--- src/rtl/ex_pkg.sv ---
// Shared types and constants for the 8-bit core's execute/writeback stage.
package ex_pkg;

  localparam int DATA_W = 8;
  localparam int ADDR_W = 3;

  typedef enum logic {
    EXEC = 1'b0,
    LOAD = 1'b1
  } state_t;

  localparam logic ALU_ADD  = 1'b0;
  localparam logic ALU_PASS = 1'b1;
  localparam int   REG_ZERO = 0;

endpackage

--- src/rtl/ex_alu.sv ---
// Execute-stage ALU: selects operand B, then produces the sum and the selected result.
import ex_pkg::*;

module ex_alu #(
  parameter int DATA_W = ex_pkg::DATA_W
) (
  input  logic              alu_ctrl,
  input  logic              alu_src,
  input  logic [DATA_W-1:0] op_a,
  input  logic [DATA_W-1:0] imm,
  output logic [DATA_W-1:0] sum,
  output logic [DATA_W-1:0] result
);

  logic [DATA_W-1:0] op_b;

  assign op_b   = alu_src ? imm : '0;
  // Load addresses always use the sum, whatever alu_ctrl says.
  assign sum    = op_a + op_b;
  assign result = (alu_ctrl == ALU_PASS) ? op_b : sum;

endmodule

--- src/rtl/ex_wb_stage.sv ---
// Execute/writeback stage: ALU, single-cycle loads, branches, squash and forwarding.
// Optional build macro EX_FORWARD_EN enables operand-A forwarding from writeback.
//   state | meaning
//   EXEC  | accepting instructions from ID/EX
//   LOAD  | load in flight, upstream stalled, writeback at the next edge
import ex_pkg::*;

module ex_wb_stage #(
  parameter int DATA_W = ex_pkg::DATA_W,
  parameter int ADDR_W = ex_pkg::ADDR_W
) (
  input  logic              clk,
  input  logic              reset,
  input  logic              id_valid,
  input  logic              reg_write,
  input  logic              alu_ctrl,
  input  logic              alu_src,
  input  logic              mem_to_reg,
  input  logic              pc_src,
  input  logic [DATA_W-1:0] data1,
  input  logic [DATA_W-1:0] imm,
  input  logic [ADDR_W-1:0] src_addr,
  input  logic [ADDR_W-1:0] wr_addr,
  input  logic [DATA_W-1:0] pc,
  output logic              stall,
  output logic              redirect_valid,
  output logic [DATA_W-1:0] redirect_pc,
  output logic              dmem_rd_en,
  output logic [DATA_W-1:0] dmem_addr,
  input  logic [DATA_W-1:0] dmem_rdata,
  output logic              wb_en,
  output logic [ADDR_W-1:0] wb_addr,
  output logic [DATA_W-1:0] wb_data
);

  state_t            state;
  logic              squash;
  logic              load_we;
  logic [ADDR_W-1:0] load_addr;
  logic [DATA_W-1:0] op_a;
  logic [DATA_W-1:0] alu_sum;
  logic [DATA_W-1:0] alu_result;
  logic              take;
  logic              accept;
  logic              wr_ok;

  assign stall  = (state == LOAD);
  assign take   = id_valid && !stall;
  assign accept = take && !squash;
  assign wr_ok  = reg_write && (wr_addr != ADDR_W'(REG_ZERO));

`ifdef EX_FORWARD_EN
  assign op_a = (wb_en && (wb_addr == src_addr) && (src_addr != ADDR_W'(REG_ZERO)))
                ? wb_data : data1;
`else
  logic unused_src;
  assign unused_src = ^src_addr;
  assign op_a       = data1;
`endif

  ex_alu #(.DATA_W(DATA_W)) u_alu (
    .alu_ctrl (alu_ctrl),
    .alu_src  (alu_src),
    .op_a     (op_a),
    .imm      (imm),
    .sum      (alu_sum),
    .result   (alu_result)
  );

  always_ff @(posedge clk) begin
    if (reset) begin
      state          <= EXEC;
      squash         <= 1'b0;
      load_we        <= 1'b0;
      load_addr      <= '0;
      redirect_valid <= 1'b0;
      redirect_pc    <= '0;
      dmem_rd_en     <= 1'b0;
      dmem_addr      <= '0;
      wb_en          <= 1'b0;
      wb_addr        <= '0;
      wb_data        <= '0;
    end else begin
      wb_en          <= 1'b0;
      redirect_valid <= 1'b0;
      dmem_rd_en     <= 1'b0;
      case (state)
        EXEC: begin
          if (take && squash) begin
            squash <= 1'b0;
          end else if (accept) begin
            if (pc_src) begin
              redirect_valid <= 1'b1;
              redirect_pc    <= pc + imm;
              wb_en          <= wr_ok;
              wb_addr        <= wr_addr;
              wb_data        <= pc + DATA_W'(1);
              squash         <= 1'b1;
            end else if (mem_to_reg) begin
              state      <= LOAD;
              dmem_rd_en <= 1'b1;
              dmem_addr  <= alu_sum;
              load_we    <= wr_ok;
              load_addr  <= wr_addr;
            end else begin
              wb_en   <= wr_ok;
              wb_addr <= wr_addr;
              wb_data <= alu_result;
            end
          end
        end
        LOAD: begin
          // Read data is valid only while the strobe is up, so capture it here.
          state   <= EXEC;
          wb_en   <= load_we;
          wb_addr <= load_addr;
          wb_data <= dmem_rdata;
        end
        default: state <= EXEC;
      endcase
    end
  end

endmodule
--- config.mk ---
export PLATFORM = asap7
export DESIGN_NAME = ex_wb_stage
export DESIGN_NICKNAME = d
export VERILOG_FILES = /design/src/rtl/ex_pkg.sv /design/src/rtl/ex_alu.sv /design/src/rtl/ex_wb_stage.sv
export SDC_FILE = /design/constraint.sdc
export NUM_CORES = 1
export LEC_CHECK = 0
export BUFFER_PORTS_ARGS = -buffer_cell BUFx2_ASAP7_75t_R
export CAP_MARGIN = 30
export CORE_MARGIN = 1
export CORE_UTILIZATION = 38
export CORNER = WC
export DETAILED_ROUTE_END_ITERATION = 10
export PLACE_DENSITY = 0.6
export SLEW_MARGIN = 5
export SYNTH_ARGS = -nofsm -noshare
export SYNTH_HDL_FRONTEND = slang
export SYNTH_SLANG_ARGS = --single-unit
--- constraint.sdc ---
# times in ps, capacitances in fF
create_clock -name clk -period 640 [get_ports clk]
set_clock_uncertainty 10 [all_clocks]
set_input_delay 0 -clock clk [delete_from_list [all_inputs] [get_ports clk]]
set_output_delay 0 -clock clk [all_outputs]
set_load 5 [all_outputs]
**Word-level counts from Yosys, hierarchy flattened**

Index checks and enable logic that the tools add are counted.

- Mux-type cells: 26
- Reduce and logical (&&, ||, !) cells: 15
- $add $sub $neg: 3
- Equality and inequality tests: 3
- Bitwise operators: 4

Operators with widths:

| kind | count |
|---|---|
| $mux 8 | 6 |
| $add 8x8->8 | 2 |
| $pmux 8 s2 | 1 |
| $mux 1 | 12 |
| $mux 3 | 4 |
| $add 8x1->8 const B | 1 |
| $pmux 3 s2 | 1 |
| $reduce_and 3->1 | 2 |
| $reduce_and 5->1 | 1 |
| $logic_and 1x1->1 | 4 |
| $ne 2x2->1 const B | 2 |
| $not 1->1 | 4 |
| $pmux 1 s2 | 2 |
| $reduce_and 4->1 | 1 |
| $reduce_bool 2->1 | 2 |
| $reduce_or 4->1 | 1 |
| $ne 3x3->1 const B | 1 |
| $reduce_bool 3->1 | 1 |
| $logic_not 1->1 | 2 |
| $reduce_or 2->1 | 1 |

- Bits of input ports: 46
- Register bits: 36

**Logic depth before layout (Yosys ltp)**

Gate-level depths: netlist (run 1).

- Depth in word-level cells: 8
- Depth in mapped cells: 12
- Mapped depth without buffers: 10

**Hierarchy**

Synthesis (run 1) repeated with hierarchy kept, for this count alone.

- Cell total of the unflattened synthesis: 360
- Area, all modules: 42.282 sq um

By module, submodules not included:

| module | instances | cells an instance | area each (sq um) |
|---|---|---|---|
| ex_wb_stage | 1 | 263 | 31.668 |
| ex_alu | 1 | 97 | 10.614 |

**Worst setup path before layout (run 1)**

OpenSTA, ideal clock, no wires.

- Path type: input -> register
- Start point: input port alu_src
- End point: register wb_data[6]
- Cell stages on the path: 11
- Setup slack: 139.4 ps
- Library setup time: 29.9 ps
- Arrival time: 460.6 ps
- Path through: BUFx3 BUFx2 NAND2x1 FAx1 OA21x2 AO21x1 AO32x1 OA21x2 OR5x1 OA211x2 AOI21x1

- Cells in the longest elaborated chain, start to end: 8

RTL lines:

| item | line | text |
|---|---|---|
| start, declared | ex_wb_stage.sv:17 | `input logic alu_src,` |
| $mux 8 (*) | ex_alu.sv:17 | `assign op_b = alu_src ? imm : '0;` |
| $add 8x8->8 | ex_alu.sv:19 | `assign sum = op_a + op_b;` |
| $mux 8 (*) | ex_alu.sv:20 | `assign result = (alu_ctrl == ALU_PASS) ? op_b : sum;` |
| $mux 8 (*) | ex_wb_stage.sv:99 | `end else if (mem_to_reg) begin` |
| $mux 8 (*) | ex_wb_stage.sv:92 | `if (pc_src) begin` |
| $mux 8 (*) | ex_wb_stage.sv:91 | `end else if (accept) begin` |
| $mux 8 (*) | ex_wb_stage.sv:89 | `if (take && squash) begin` |
| $pmux 8 s2 (*) | ex_wb_stage.sv:87 | `case (state)` |
| end signal, assigned | ex_wb_stage.sv:97 | `wb_data <= pc + DATA_W'(1);` |
| end signal, assigned | ex_wb_stage.sv:108 | `wb_data <= alu_result;` |
| end signal, assigned | ex_wb_stage.sv:117 | `wb_data <= dmem_rdata;` |
| end, declared | ex_wb_stage.sv:33 | `output logic [DATA_W-1:0] wb_data` |

Every way passes the cells marked *; elsewhere a longest branch is shown, timed or not. The select of a mux whose other input is x is not followed.
A chain may end at the register's enable or synchronous reset.

**Worst setup path after layout (run 1)**

- Start point: input port imm[0]
- End point: register wb_data[6]

- Cells in the longest elaborated chain, start to end: 8

RTL lines:

| item | line | text |
|---|---|---|
| start, declared | ex_wb_stage.sv:21 | `input logic [DATA_W-1:0] imm,` |
| $mux 8 | ex_alu.sv:17 |  |
| $add 8x8->8 | ex_alu.sv:19 |  |
| $mux 8 | ex_alu.sv:20 |  |
| $mux 8 | ex_wb_stage.sv:99 |  |
| $mux 8 | ex_wb_stage.sv:92 |  |
| $mux 8 | ex_wb_stage.sv:91 |  |
| $mux 8 | ex_wb_stage.sv:89 |  |
| $pmux 8 s2 | ex_wb_stage.sv:87 |  |

Every way passes these cells. The select of a mux whose other input is x is not followed.

==> metrics.md, run 1 <==
| Metric | Value |
|---|---|
| Synth-to-Final Area Change | 18.8% |
| Port Buf Inserts | 73 |
| DR iter-0 viols | 71 |
| Actual slew at the worst max-slew pin | between 150 and 200 ps |
| Drt first pass iters | 2 |
| Peak VDD IR | roughly 1.2 mV |
| Crit path kind | primary input to register |
| Largest net degree at the start of global routing | 24 |
| CTS buffer count | 5 |
| Most frequent cells in the layout | BUFx2 (117), INVx1 (51), AO21x1 (35), DFFHQNx1 (35), OA211x2 (31) |
| Area leader, netlist | DFFHQNx1 |
| Max Cap Viol | 0 |
| IO Count | just under 80 |
| Cell row count | 38 |
| Synth Area per Inst | around 0.12 µm² |
| H-tree levels | 2 |
| Power Dens Cells | around 3300 nW/µm² |
| Cells after Synth | 350 |
| Layout cell share with drive strength beyond 1 | around 53% |
| Commonest non-fill, non-tap cell in the layout | BUFx2 |
| Detailed-placement wirelength estimate | 708 µm |
| Grt ovf | 0 |
| Final cell count without fillers | 500 |
| Crit-path max FO | 4 |
| Final min period | 475 ps |
| CTS tree | done |
| Worst Hold Slack | 2.98 ps |
| Antenna cell count | 0 |
| Yosys warnings | 1 |
| Vias | 3,208 |
| Die area | 152 µm² |
| Relative slew slack | 44.2% |
| Critical Path AT | between 500 and 600 ps |
| Yosys top cell area share | 25.1% |
| GPL Wtd Cong | about 0.54 |
| Leak pwr | 563 nW |
| Max Slew Vio Count | 0 |
| Max frequency | approximately 2100 MHz |
| # nets final | 474 |
| Routed WL | 917 µm |
| #FFs+latches synth | 35 |
| Avg WL per Cell | 1.83 µm |
| Tcrit/Tclk final | 74.1% |
| Hold Vio Cnt, Final | 0 |
| Setup ws final | 165 ps |
| Crit path required time | 689 ps |
| Antenna viol nets, final | 0 |
| Place WS | roughly 120 ps |
| Clock Tree Buf Depth | 2 |
| Top FF cell, synth | DFFHQNx1 |
| Core ar. | 106 µm² |
| DR DRC count | 0 |
| Syn_nets | 401 |
| Cell area after synthesis | about 41 µm² |
| Starting Density | 38.4% |
| Reg clk slew, reported paths | 53 ps |
| Distinct cell type count after synthesis | 34 |
| Hold WC Path Type | primary input to register |
| Inst Count DP | around 460 |
| Global-route wire length before repair | 1440 µm |
| Clk sinks | 35 |
| Root buffer cell | BUFx2 |
| RSZ-0062 raised after global routing | false |
| Worst skew pair latency | 79 ps |
| Via/cell ratio | 6.42 |
| Startpoint class of the critical path | primary input |
| FFs w/ async S/R, synth | 0% |
| CP endpoint kind | register |
| Vias in the first global route | 3,079 |
| Post-synthesis sequential area ratio | 25.1% |
| Die Height | about 12 µm |
| Setup violations, final | 0 |
| GRT Total Usage | 7.28% |
| Die X | 12.3 µm |
| Setup TNS | 0 ps |
| Top cells by area, synth | DFFHQNx1 (25%), OA211x2 (8.9%), AO21x1 (7.5%), XNOR2x2 (7.5%), BUFx2 (6.8%) |
| Status | completed |
cell type report:
cell class | instances | area (µm²)
well taps | 76 | 2.22
flip-flops and latches | 35 | 10.2
fillers | 579 | 57.5
inverters | 51 | 2.23
multi-input cells | 219 | 24.5
repair buffers | 111 | 8.09
clock buffers | 8 | 1.08
where the power goes:
part | total (mW) | internal (mW) | switching, mW
clock | 0.0429 | 0.0248 | 0.0181
combinational | 0.0581 | 0.0291 | 0.0285
sequential | 0.0567 | 0.0554 | 0.00121
worst max-delay path, cell delays in order:
cell	delay [ps]
BUFx2	23
BUFx2	32
AND2x2	41
NAND2x1	27
FAx1	51
OA21x2	51
AO21x1	32
AO32x1	51
OA21x2	34
OR5x1	71
OA211x2	61
AOI21x1	18
BUFx2	30
path summary, 6_finish.rpt:
path	endpoint	from	cells after the start	slack [ps]
worst max-delay path	wb_data[6]	imm[0]	13	165
worst min-delay path	wb_data[0]	pc[0]	4	3
worst max register to register	load_we	stall	5	170
worst min register to register	wb_en	load_we	2	91
metal layers:
| metal | vias up | wire [µm] | global-route usage (%) |
|---|---|---|---|
| M1 | 1289 | - | - |
| M2 | 1714 | 361 | 16.4 |
| M3 | 162 | 447 | 14.7 |
| M4 | 43 | 68 | 1.98 |
| M5 | 0 | 40 | 2.41 |
| M6 | 0 | 0 | 0 |
| M7 | - | 0 | 0 |
Yosys cell counts (2+ instances only):
master    number
AND2x2        17
OA21x2        17
AO221x1        2
BUFx6f         6
DFFHQNx1      35
XNOR2x2       19
FAx1           5
NOR2x1         6
MAJx2          6
AOI21x1        4
AND4x1         4
OAI21x1        5
AND2x4         2
AO32x1         5
AO21x1        35
NAND2x1       17
XOR2x2         9
OR4x1          2
OR3x1          9
OA211x2       31
OR2x2          2
BUFx2         38
INVx1         51
AND3x1        13
logic make-up after synthesis:
group                      Yosys count  synth area share, %
buffers and inverters               96                 14.7
DFF                                 35                 25.1
AOI/OAI and AO/OA                  104                 27.3
and+or+nand+nor                     75                 17.0
xor gates and xnor gates            29                 11.5
adders and majority gates           11                 4.45
registers in the layout, summed over array words and instances, names as in the netlist:
name	count
dmem_addr	8
redirect_pc	8
wb_data	8
load_addr	3
wb_addr	3
load_we	1
redirect_valid	1
squash	1
stall	1
wb_en	1
stage by stage:
step	power, mW	utilization [%]	cell area [µm²]
detailed placement	0.114	42.3	44.7
finish	0.158	45.6	48.3
floorplan	0.105	-	40.6
global route	0.163	45.6	48.3
CTS	0.158	45.6	48.2
global placement	0.114	42.3	44.7
what timing repair did:
| action | in CTS | in global routing |
|---|---|---|
| resized for setup | 0 | 0 |
| endpoints found under the hold margin | 17 | 1 |
| setup buffers | 0 | 0 |
| hold buffers | 33 | 1 |
Note: power is estimated with default switching activity, not from simulation.
==> inputs of run 2 (changes only) <==
==> constraint.sdc (replaced) <==
# times in ps, capacitances in fF
create_clock -name clk -period 460 [get_ports clk]
set_clock_uncertainty 10 [all_clocks]
set_input_delay 0 -clock clk [delete_from_list [all_inputs] [get_ports clk]]
set_output_delay 0 -clock clk [all_outputs]
set_load 5 [all_outputs]
==> metrics.md, run 2 (same netlist as run 1, synthesis figures left out) <==
| Metric | Value |
|---|---|
| H-tree levels | 2 (unchanged) |
| Worst Hold Slack | 3.62 ps (+0.644 ps) |
| GPL Wtd Cong | 0.531 (-1.2%) |
| Highest cell delay on the worst timing path | 70 ps (about the same) |
| Drt first pass iters | 3 (+1) |
| Worst skew pair latency | 80 ps (about the same) |
| Global-route wire length before repair | 1440 µm (+0.14%) |
| Flop-to-flop setup slack | 46 ps (-124 ps) |
| Max frequency | 2310 MHz |
| Cell Chain, Critical Path | BUFx2 -> BUFx2 -> AND2x4 -> NAND2x2 -> FAx1 -> OA21x2 -> AO21x1 -> AO32x1 -> OA21x2 -> OR5x1 -> OA211x2 -> AOI21x1 -> BUFx2 |
| Avg WL per Cell | 1.75 µm (-4.6%) |
| Vias in the first global route | 3,037 (-1.4%) |
| Clock Tree Buf Depth | 2 (unchanged) |
| Max Slew Vio Count | 0 (unchanged) |
| Die Height | 12.3 µm (unchanged) |
| Core ar. | 106 µm² (unchanged) |
| FF-to-FF Start | stall |
| CP startpoint | imm[0] |
| Synth-to-Final Area Change | 21.8% |
| Hold WC Path Type | primary input to register |
| GRT Total Usage | 7.33% (+0.053 points) |
| Port Buf Inserts | 73 (unchanged) |
| Total Power | 199 µW (+26%) |
| Max Cap Viol | 0 (unchanged) |
| Crit-path max FO | 3 (-1) |
| Via/cell ratio | 6.18 (-3.6%) |
| CTS buffer count | 5 (unchanged) |
| Setup violations, final | 0 (unchanged) |
| Most frequent cell on the critical path | BUFx2 |
| CTS tree | done |
| R2R Path End | load_we |
| Most frequent cells in the layout | BUFx2 (133), INVx1 (51), AO21x1 (35), DFFHQNx1 (35), OA211x2 (31) |
| Layout cell share with drive strength beyond 1 | 55.1% (+2.5 points) |
| DR DRC count | 0 (unchanged) |
| Starting Density | 38.4% (unchanged) |
| Critical Path AT | 483 ps (-40 ps) |
| Grt ovf | 0 (unchanged) |
| Routed WL | 908 µm (-0.98%) |
| Largest net degree at the start of global routing | 23 (-4.2%) |
| Root buffer cell | BUFx2 |
| Peak VDD IR | 1.91 mV (+65%) |
| Crit path kind | primary input to register |
| Commonest non-fill, non-tap cell in the layout | BUFx2 |
| Relative slew slack | 47.3% (+3.1 points) |
| Status | completed |
| Final min period | 434 ps |
| Antenna viol nets, final | 0 (unchanged) |
| Clk sinks | 35 (unchanged) |
| Reg2Reg Depth | 5 (unchanged) |
| Tcrit/Tclk final | a little over nine tenths |
| Fillers | 585 (+1.0%) |
| DR iter-0 viols | 63 (-11%) |
| Hold path endpoint | redirect_pc[3] |
| Cell row count | 38 (unchanged) |
| CP endpoint kind | register |
| Die area | 152 µm² (unchanged) |
| Top Registers | dmem_addr: 8 flops, redirect_pc: 8 flops, wb_data: 8 flops |
| RSZ-0062 raised after global routing | false |
| Setup TNS | 0 ps (unchanged) |
| Actual slew at the worst max-slew pin | 169 ps (-9.87 ps) |
| Startpoint class of the critical path | primary input |
| Antenna cell count | 0 (unchanged) |
| IO Count | 77 (unchanged) |
| Hold Vio Cnt, Final | 0 (unchanged) |
| Leak pwr | 581 nW (+3.2%) |
| Post-CTS Resized | 0 (unchanged) |
| # nets final | 493 (+4.0%) |
| Vias | 3,209 (+0.031%) |
| Power Dens Cells | 4010 nW/µm² (+23%) |
| Detailed-placement wirelength estimate | 715 µm (+1.0%) |
| Hold Crit Depth | 4 (unchanged) |
| Die X | 12.3 µm (unchanged) |
| Hold_sp | pc[3] |
| Crit path required time | 510 ps (-179 ps) |
| Reg clk slew, reported paths | 53 ps (about the same) |
| Slowest cell on crit path | OR5x1 |
run 2: cell count changes in the layout (fill, tap and decap cells not counted), sizes merged:
cell / delta
INV: +2
BUF: +17
run 2: cell type report:
class	count	area [µm²]	area share [%]
clock buffer	6	0.437	0.883
sequential	35	10.2	20.6
inverter	51	2.23	4.50
clock inverter	2	0.146	0.294
tap	76	2.22	4.47
multi-input combinational	219	24.7	49.9
timing repair buffer	130	9.58	19.3
run 2: worst max-delay path, delay by kind of cell:
kind / cells / cell delay, ps
fa+ha+maj: 1 / 39
compound gates: 6 / 234
buf+inv: 3 / 87
simple gates: 3 / 122
run 2: what timing repair did:
item	CTS	global route
setup buffers	0	0
hold endpoints to repair	17	2
hold buffers	32	2
run 2: routing by layer:
metal	GRT usage, %	wire length, µm	share of wire [%]	up-vias
M3	14.5	426	47	167
M7	0	0	0	-
M2	16.4	365	40	1674
M5	2.82	43	4.7	0
M1	-	-	-	1327
M6	0	0	0	0
M4	2.06	73	8.0	41
run 2: worst max-delay path by stage:
stage / endpoint
after CTS: wb_data[6]
after global routing: wb_data[6]
after global placement: redirect_pc[7]
after floorplan: redirect_pc[7]
final: wb_data[6]
after detailed placement: redirect_pc[7]
run 2: per-stage QoR:
stage | cell area [µm²] | utilization (%) | worst slack, ps | instances
6_report | 49.5 | 46.8 | 26.3 | 519
5_1_grt | 49.5 | 46.8 | 19.9 | 519
4_1_cts | 49.4 | 46.7 | 28.5 | 517
3_5_place_dp | 46.5 | 43.9 | -26.9 | 477
3_3_place_gp | 46.5 | 43.9 | -22.5 | 477
2_1_floorplan | 41.0 | - | -11.3 | 350
run 2: power breakdown:
part | switching, mW | leakage [nW] | internal, mW
Clock | 0.0247 | 7.78 | 0.0118
Combinational | 0.0402 | 479 | 0.0428
Sequential | 0.00167 | 94.2 | 0.0771
